## src/rtl/alu_share_arbiter.sv

```systemverilog
// Two-requester round-robin front end that time-shares one combinational ALU32Bit
// through a registered issue stage and a registered response stage.
module alu_share_arbiter #(
    parameter int DATA_WIDTH = 32,
    parameter int CTRL_WIDTH = 5,
    parameter int MAX_CTRL   = 29
) (
    input  logic                  Clk,
    input  logic                  Reset,
    input  logic                  Flush,
    input  logic                  Req0Valid,
    output logic                  Req0Ready,
    input  logic [CTRL_WIDTH-1:0] Req0Control,
    input  logic [DATA_WIDTH-1:0] Req0A,
    input  logic [DATA_WIDTH-1:0] Req0B,
    input  logic                  Req1Valid,
    output logic                  Req1Ready,
    input  logic [CTRL_WIDTH-1:0] Req1Control,
    input  logic [DATA_WIDTH-1:0] Req1A,
    input  logic [DATA_WIDTH-1:0] Req1B,
    output logic                  Resp0Valid,
    output logic                  Resp1Valid,
    output logic [DATA_WIDTH-1:0] RespResult,
    output logic                  RespZero,
    output logic                  RespError,
    output logic [CTRL_WIDTH-1:0] AluControl,
    output logic [DATA_WIDTH-1:0] AluA,
    output logic [DATA_WIDTH-1:0] AluB,
    input  logic [DATA_WIDTH-1:0] AluResult,
    input  logic                  AluZero,
    output logic                  Busy
);

    // r_ptr names the requester that wins when both are valid
    logic                  r_ptr;

    logic                  r_iss_valid;
    logic                  r_iss_src;
    logic [CTRL_WIDTH-1:0] r_iss_ctrl;
    logic [DATA_WIDTH-1:0] r_iss_a;
    logic [DATA_WIDTH-1:0] r_iss_b;

    logic                  r_rsp_valid;
    logic                  r_rsp_src;
    logic [DATA_WIDTH-1:0] r_rsp_result;
    logic                  r_rsp_zero;
    logic                  r_rsp_err;

    logic                  w_grant0;
    logic                  w_grant1;
    logic                  w_accept;
    logic                  w_illegal;

    always_comb begin
        w_grant0 = !Flush && Req0Valid && (!Req1Valid || !r_ptr);
        w_grant1 = !Flush && Req1Valid && (!Req0Valid || r_ptr);
    end

    assign w_accept  = w_grant0 | w_grant1;
    assign w_illegal = r_iss_ctrl > CTRL_WIDTH'(MAX_CTRL);
    assign Req0Ready = w_grant0;
    assign Req1Ready = w_grant1;

    always_ff @(posedge Clk or posedge Reset) begin
        if (Reset) begin
            r_ptr        <= 1'b0;
            r_iss_valid  <= 1'b0;
            r_iss_src    <= 1'b0;
            r_iss_ctrl   <= '0;
            r_iss_a      <= '0;
            r_iss_b      <= '0;
            r_rsp_valid  <= 1'b0;
            r_rsp_src    <= 1'b0;
            r_rsp_result <= '0;
            r_rsp_zero   <= 1'b0;
            r_rsp_err    <= 1'b0;
        end else if (Flush) begin
            // Squash both stages; pointer and captured response data are untouched
            r_iss_valid <= 1'b0;
            r_rsp_valid <= 1'b0;
        end else begin
            r_iss_valid <= w_accept;
            if (w_accept) begin
                r_ptr      <= w_grant0;
                r_iss_src  <= w_grant1;
                r_iss_ctrl <= w_grant1 ? Req1Control : Req0Control;
                r_iss_a    <= w_grant1 ? Req1A : Req0A;
                r_iss_b    <= w_grant1 ? Req1B : Req0B;
            end
            r_rsp_valid <= r_iss_valid;
            if (r_iss_valid) begin
                r_rsp_src    <= r_iss_src;
                r_rsp_err    <= w_illegal;
                r_rsp_result <= w_illegal ? '0 : AluResult;
                r_rsp_zero   <= w_illegal ? 1'b1 : AluZero;
            end
        end
    end

    always_comb begin
        AluControl = '0;
        AluA       = '0;
        AluB       = '0;
        if (r_iss_valid) begin
            AluControl = r_iss_ctrl;
            AluA       = r_iss_a;
            AluB       = r_iss_b;
        end
    end

    assign Resp0Valid = r_rsp_valid && !r_rsp_src;
    assign Resp1Valid = r_rsp_valid && r_rsp_src;
    assign RespResult = r_rsp_result;
    assign RespZero   = r_rsp_zero;
    assign RespError  = r_rsp_err;
    assign Busy       = r_iss_valid | r_rsp_valid;

endmodule

```

## config.mk

```make
export PLATFORM = ihp-sg13g2
export DESIGN_NAME = alu_share_arbiter
export DESIGN_NICKNAME = d
export VERILOG_FILES = /design/src/rtl/alu_share_arbiter.sv
export SDC_FILE = /design/constraint.sdc
export NUM_CORES = 1
export LEC_CHECK = 0
export ABC_AREA = 1
export BUFFER_PORTS_ARGS = -buffer_cell sg13g2_buf_2
export CAP_MARGIN = 20
export CORE_AREA = 18 18 179 182
export DETAILED_ROUTE_END_ITERATION = 16
export DIE_AREA = 0 0 197 200
export GPL_TIMING_DRIVEN = 0
export PLACE_DENSITY = 0.74
export SLEW_MARGIN = 20
export SYNTH_ARGS = -nofsm -noshare
export SYNTH_HDL_FRONTEND = slang
export SYNTH_SLANG_ARGS = --single-unit
```

## constraint.sdc

```tcl
create_clock -name Clk -period 3.4 [get_ports Clk]
set_input_delay 0.34 -clock Clk [delete_from_list [all_inputs] [get_ports Clk]]
set_output_delay 0.34 -clock Clk [all_outputs]
set_load 0.1 [all_outputs]
```

Word level (Yosys, flattened, before mapping):

Index checks and enable logic that the tools add are counted.
W data, S select, Z words.

* bits of input ports: 176
* output and inout bits: 108
* register bits: 108
* word-level logic and storage cells: 40

* $lt $le $gt $ge: 1
* reductions and logical operators: 15
* bitwise gates (word level): 3
* muxes and demuxes: 10

Operators with widths (count)
* $mux W32: 5
* $mux W5: 2
* $logic_and A1 B1 Y1: 6
* $gt A5 B5 Y1 const B: 1
* $logic_not A1 Y1: 5
* $reduce_and A2 Y1: 2
* $mux W1: 3
* $logic_or A1 B1 Y1: 2
* $or A1 B1 Y1: 2
* $not A1 Y1: 1

Logic depth before layout (Yosys ltp):

* word-level depth: 5
* mapped depth: 10
* depth with buffers taken out: 6

Worst setup path before layout:

No wires, ideal clock.

* kind: input port to output port
* start: input port Flush
* end: output port Req0Ready
* path buffers: 0
* stages on the path: 3
* setup slack: 2.000 ns
* data required time: 3.060 ns
* data arrival time: 1.060 ns
* path through: inv_1 -> nand2_1 -> a21oi_1

* word-level cells in the longest chain between the ends: 3

RTL lines
* from (decl): RTL line 10 `input logic Flush,`
* $logic_not A1 Y1: RTL line 55 `w_grant0 = !Flush && Req0Valid && (!Req1Valid || !r_ptr);`
* $logic_and A1 B1 Y1 (2 in series): RTL line 55
* to (decl): RTL line 12 `output logic Req0Ready,`

No other way between the ends.

Worst setup path after layout:

* start: register r_ptr
* end: output port Req1Ready

* word-level cells in the longest chain between the ends: 2

RTL lines
* from (decl): RTL line 35 `logic r_ptr;`
* from (signal assigned): RTL line 84 `r_ptr <= w_grant0;`
* $logic_or A1 B1 Y1: RTL line 56 `w_grant1 = !Flush && Req1Valid && (!Req0Valid || r_ptr);`
* $logic_and A1 B1 Y1: RTL line 56
* to (decl): RTL line 17 `output logic Req1Ready,`

No other way between the ends.

==> impl_metrics.prom <==
# TYPE chip_impl_metric gauge
chip_impl_metric{name="power.share.clock",unit=""} 0.256
chip_impl_metric{name="cts-hold-fix-buffers",unit=""} 0
chip_impl_metric{name="fin_skew",unit="ps"} 7.17
chip_impl_info{name="endpoint_kind",value="primary output"} 1
chip_impl_metric{name="drt_pre_antenna_iters",unit=""} 4
chip_impl_metric{name="insertedDiodeCount",unit=""} 0
chip_impl_metric{name="fillCellCount",unit=""} 1533
chip_impl_metric{name="synth_fp_nets",unit=""} 1021
chip_impl_metric{name="setup_viol",unit=""} 0
chip_impl_metric{name="irDropWorstVdd",unit="mV"} 6.60
chip_impl_metric{name="total_die_area",unit="mm2"} 0.0394
chip_impl_metric{name="number_of_global_route_vias_before_repair",unit=""} 6387
chip_impl_info{name="synthTopCellsByArea",value="dfrbpq_1 46%, nand2_1 14%, nand3_1 11%"} 1
chip_impl_metric{name="route.detailed.drc",unit=""} 0
chip_impl_metric{name="ys.warnings.count",unit=""} 1
chip_impl_metric{name="ys_ff_latch",unit=""} 108
chip_impl_metric{name="design_power_total",unit="mW"} 4.19
chip_impl_metric{name="synth_top_area_frac",unit=""} 0.465
chip_impl_info{name="clock-root-buffer",value="buf_8"} 1
chip_impl_info{name="kind_of_cell_adding_the_most_delay_to_the_critical_path",value="buffers and inverters"} 1
chip_impl_info{name="timing.critical_path.slowest_stage_cell",value="buf_1"} 1
chip_impl_metric{name="routedWlPerCell",unit="um"} 24.9
chip_impl_metric{name="setup.reg_to_reg.worst_slack",unit="ps"} 1870
chip_impl_metric{name="gr-usage-all-layers",unit=""} 0.102
chip_impl_metric{name="portBuffers",unit=""} 283
chip_impl_info{name="critical_path.reg2reg.startpoint",value="r_ptr$_DFFE_PP0P_"} 1
chip_impl_metric{name="floorplan.initialDensity",unit=""} 0.437
chip_impl_metric{name="num_vias",unit=""} 6126
chip_impl_metric{name="design.final.nets",unit=""} 1394
chip_impl_metric{name="postLayoutSetupSlackWorst",unit="ps"} 1290
chip_impl_metric{name="detailedRoute.firstIterationViolations",unit=""} 233
chip_impl_metric{name="worst_path_largest_cell_delay",unit="ps"} 320
chip_impl_metric{name="relSlewSlack",unit=""} 0.840
chip_impl_info{name="cts_tree",value="built"} 1
chip_impl_metric{name="swShare",unit=""} 0.294
chip_impl_metric{name="cts.repair.resized",unit=""} 0
chip_impl_metric{name="postPlaceCellArea",unit="mm2"} 0.0145
chip_impl_info{name="synth_top_cell_by_area",value="dfrbpq_1"} 1
chip_impl_metric{name="crit_fanout",unit=""} 8
chip_impl_metric{name="pins_over_their_fanout_limit",unit=""} 1
chip_impl_metric{name="drive_gt1_frac",unit=""} 0.315
chip_impl_metric{name="seq_power_share",unit=""} 0.478
chip_impl_metric{name="floorplan.io_pins",unit=""} 284
chip_impl_info{name="critical_path.cell_chain",value="inv_1 > nand2_1 > buf_4 > nand2_2 > buf_8 > buf_1 > buf_8 > buf_1 > inv_1 > buf_2"} 1
chip_impl_metric{name="dpl.cell_count",unit=""} 1199
chip_impl_metric{name="critical_path.n_buffers_inverters",unit=""} 8
chip_impl_info{name="rsz0062_at_grt",value="false"} 1
chip_impl_metric{name="min_period_over_period",unit=""} 0.620
chip_impl_metric{name="vias_per_cell",unit=""} 5.02
chip_impl_metric{name="hpwlAfterDp",unit="um"} 25100
chip_impl_metric{name="cell_area_after_synthesis",unit="mm2"} 0.0114
chip_impl_metric{name="grt_pass1_wl",unit="um"} 45000
chip_impl_metric{name="finalNonFillerCells",unit=""} 1220
chip_impl_info{name="status",value="finished, violations left"} 1
chip_impl_metric{name="powerDensity",unit="mW/mm2"} 275
chip_impl_metric{name="area_delta_synth_final",unit="%"} 33.8
chip_impl_metric{name="worstPathRequired",unit="ps"} 3060
chip_impl_metric{name="post-place-ws",unit="ps"} 1360
chip_impl_metric{name="pin_count_of_the_biggest_net_entering_global_routing",unit=""} 17
chip_impl_metric{name="fin_setup_tns",unit="ps"} 0
chip_impl_info{name="setup.worst_path.end",value="Req1Ready"} 1
chip_impl_info{name="failing_checks",value="max-fanout violations"} 1
chip_impl_info{name="worst_setup_path_startpoint",value="r_ptr$_DFFE_PP0P_"} 1
chip_impl_metric{name="post-cts-setup-buffers",unit=""} 0
chip_impl_metric{name="number_of_antenna_violations_at_the_first_check_in_global_routing",unit=""} 0
chip_impl_metric{name="ant_nets",unit=""} 0
chip_impl_metric{name="worstSetupPathDepth",unit=""} 10
chip_impl_metric{name="post-route-min-period",unit="ps"} 2110
chip_impl_metric{name="power_leakage",unit="nW"} 763
chip_impl_metric{name="clk_transition_reported_paths",unit="ps"} 30
chip_impl_metric{name="summed_area_of_non_filler_cells_in_the_final_layout",unit="mm2"} 0.0152
chip_impl_metric{name="p_int",unit="mW"} 2.95
chip_impl_metric{name="cts_num_sinks",unit=""} 108
chip_impl_metric{name="taps",unit=""} 0
chip_impl_metric{name="floorplan.rows",unit=""} 43
chip_impl_metric{name="fp.dieW",unit="um"} 197
chip_impl_metric{name="tritoncts.num_buffers",unit=""} 17
chip_impl_metric{name="postRouteWirelength",unit="um"} 30300
chip_impl_metric{name="syn_inst",unit=""} 845
chip_impl_metric{name="number_of_pins_exceeding_their_max_slew_limit_in_the_final_report",unit=""} 0
chip_impl_metric{name="floorplan_core_area",unit="mm2"} 0.0261
chip_impl_metric{name="globalRoute.totalOverflow",unit=""} 0
chip_impl_metric{name="max_freq",unit="GHz"} 0.475
chip_impl_info{name="hp-class",value="in2reg"} 1
chip_impl_metric{name="htree_levels",unit=""} 4
chip_impl_metric{name="report.final.hold_viol_count",unit=""} 0
chip_impl_metric{name="synth.avg_cell_area",unit="um2"} 13.5
chip_impl_metric{name="comb_power_share",unit=""} 0.265
chip_impl_info{name="critical_path.reg2reg.endpoint",value="r_iss_b[15]$_DFFE_PP0P_"} 1
chip_impl_info{name="start_kind",value="register"} 1
chip_impl_metric{name="switchingPower",unit="mW"} 1.23
chip_impl_metric{name="synth.distinct_cells",unit=""} 20
chip_impl_metric{name="ctsLongestPathBuffers",unit=""} 2
chip_impl_metric{name="insertion_delay",unit="ps"} 300
chip_impl_metric{name="synth_seq_area_share",unit=""} 0.465
chip_impl_metric{name="critPathArrivalTime",unit="ps"} 1770
chip_impl_metric{name="dieHeight",unit="um"} 200
chip_impl_metric{name="maxCapViolations",unit=""} 0
chip_impl_metric{name="gp_congestion",unit=""} 0.581
chip_impl_info{name="worst-setup-path-type",value="reg2out"} 1
chip_impl_metric{name="tightest_slew",unit="ps"} 402
chip_impl_metric{name="worst-r2r-cell-count",unit=""} 11
[cell families (layout without fill, tap and decap cells)]
family / count (synthesis) / count (layout) / share of synthesized area
AOI/OAI and AO/OA: 39 / 39 / 0.0315
buffers and inverters: 239 / 614 / 0.168
DFF: 108 / 108 / 0.465
and+or+nand+nor: 459 / 459 / 0.336
[per-stage QoR]
| stage | util | hold WS, ps |
|---|---|---|
| final | 0.585 | 198 |
| after global routing | 0.585 | 166 |
| after CTS | 0.585 | 171 |
| after detailed placement | 0.555 | 284 |
| after global placement | 0.536 | 274 |
| after floorplan | - | 270 |
[layout make-up]
cell class	count	area, um2	area share
sequential	108	5290	0.347
clock buffer	17	749	0.0492
multi-input combinational	498	4180	0.274
inverter	184	1030	0.0674
timing repair buffer	354	3080	0.202
clock inverter	4	21.8	0.00143
buffer	55	887	0.0582
[placed cells by master, fill, tap and decap left out, drive strengths merged]
| master | instances |
|---|---|
| buf | 426 |
| nand2 | 246 |
| inv | 188 |
| nand3 | 138 |
| dfrbpq | 108 |
| nand2b | 69 |
| o21ai | 34 |
| nor2 | 6 |
| a21oi | 3 |
| a22oi | 1 |
| a21o | 1 |
[Yosys cell counts (all sizes together)]
cell,number
nand3,138
a21oi,3
a21o,1
dfrbpq,108
buf,55
a22oi,1
inv,184
nand2b,69
o21ai,34
nor2,6
nand2,246
[flip-flops by register name (all words and copies together) (netlist names)]
register / count
r_rsp_src: 1
r_ptr: 1
r_iss_ctrl: 5
RespError: 1
RespResult: 32
r_iss_a: 32
r_iss_valid: 1
r_iss_src: 1
r_rsp_valid: 1
r_iss_b: 32
RespZero: 1
[tightest hold or removal path: stages]
cell and delay, ps:
buf_2 60, nand2_2 30, o21ai_1 30
[layer usage]
| layer | wire length [um] | track usage | up-vias |
|---|---|---|---|
| Metal2 | 15700 | 0.250 | 2689 |
| Metal1 | - | - | 3360 |
| Metal5 | 0 | 0 | - |
| Metal3 | 14000 | 0.169 | 77 |
| Metal4 | 567 | 0 | 0 |
[power by group through the flow]
stage | combinational, mW | clock (mW) | sequential [mW]
after floorplan | 0.589 | 0 | 2.24
after global placement | 1.08 | 0 | 2.03
after detailed placement | 1.12 | 0 | 2.02
after CTS | 1.12 | 1.09 | 2.00
after global routing | 1.18 | 1.13 | 2.02
final | 1.11 | 1.07 | 2.00
[how the worst min path moves through the flow]
stage                                  from                    endpoint  slack, ps  cells after the start
floorplan            r_iss_b[0]$_DFFE_PP0P_      r_iss_b[0]$_DFFE_PP0P_        270                      2
global placement      RespError$_DFFE_PP0P_       RespError$_DFFE_PP0P_        270                      2
detailed placement  r_iss_a[29]$_DFFE_PP0P_     r_iss_a[29]$_DFFE_PP0P_        280                      2
CTS                            AluResult[7]   RespResult[7]$_DFFE_PP0P_        170                      3
global route                  AluResult[10]  RespResult[10]$_DFFE_PP0P_        170                      3
finish                         AluResult[7]   RespResult[7]$_DFFE_PP0P_        200                      3
Power figures use the tool's default switching activity.
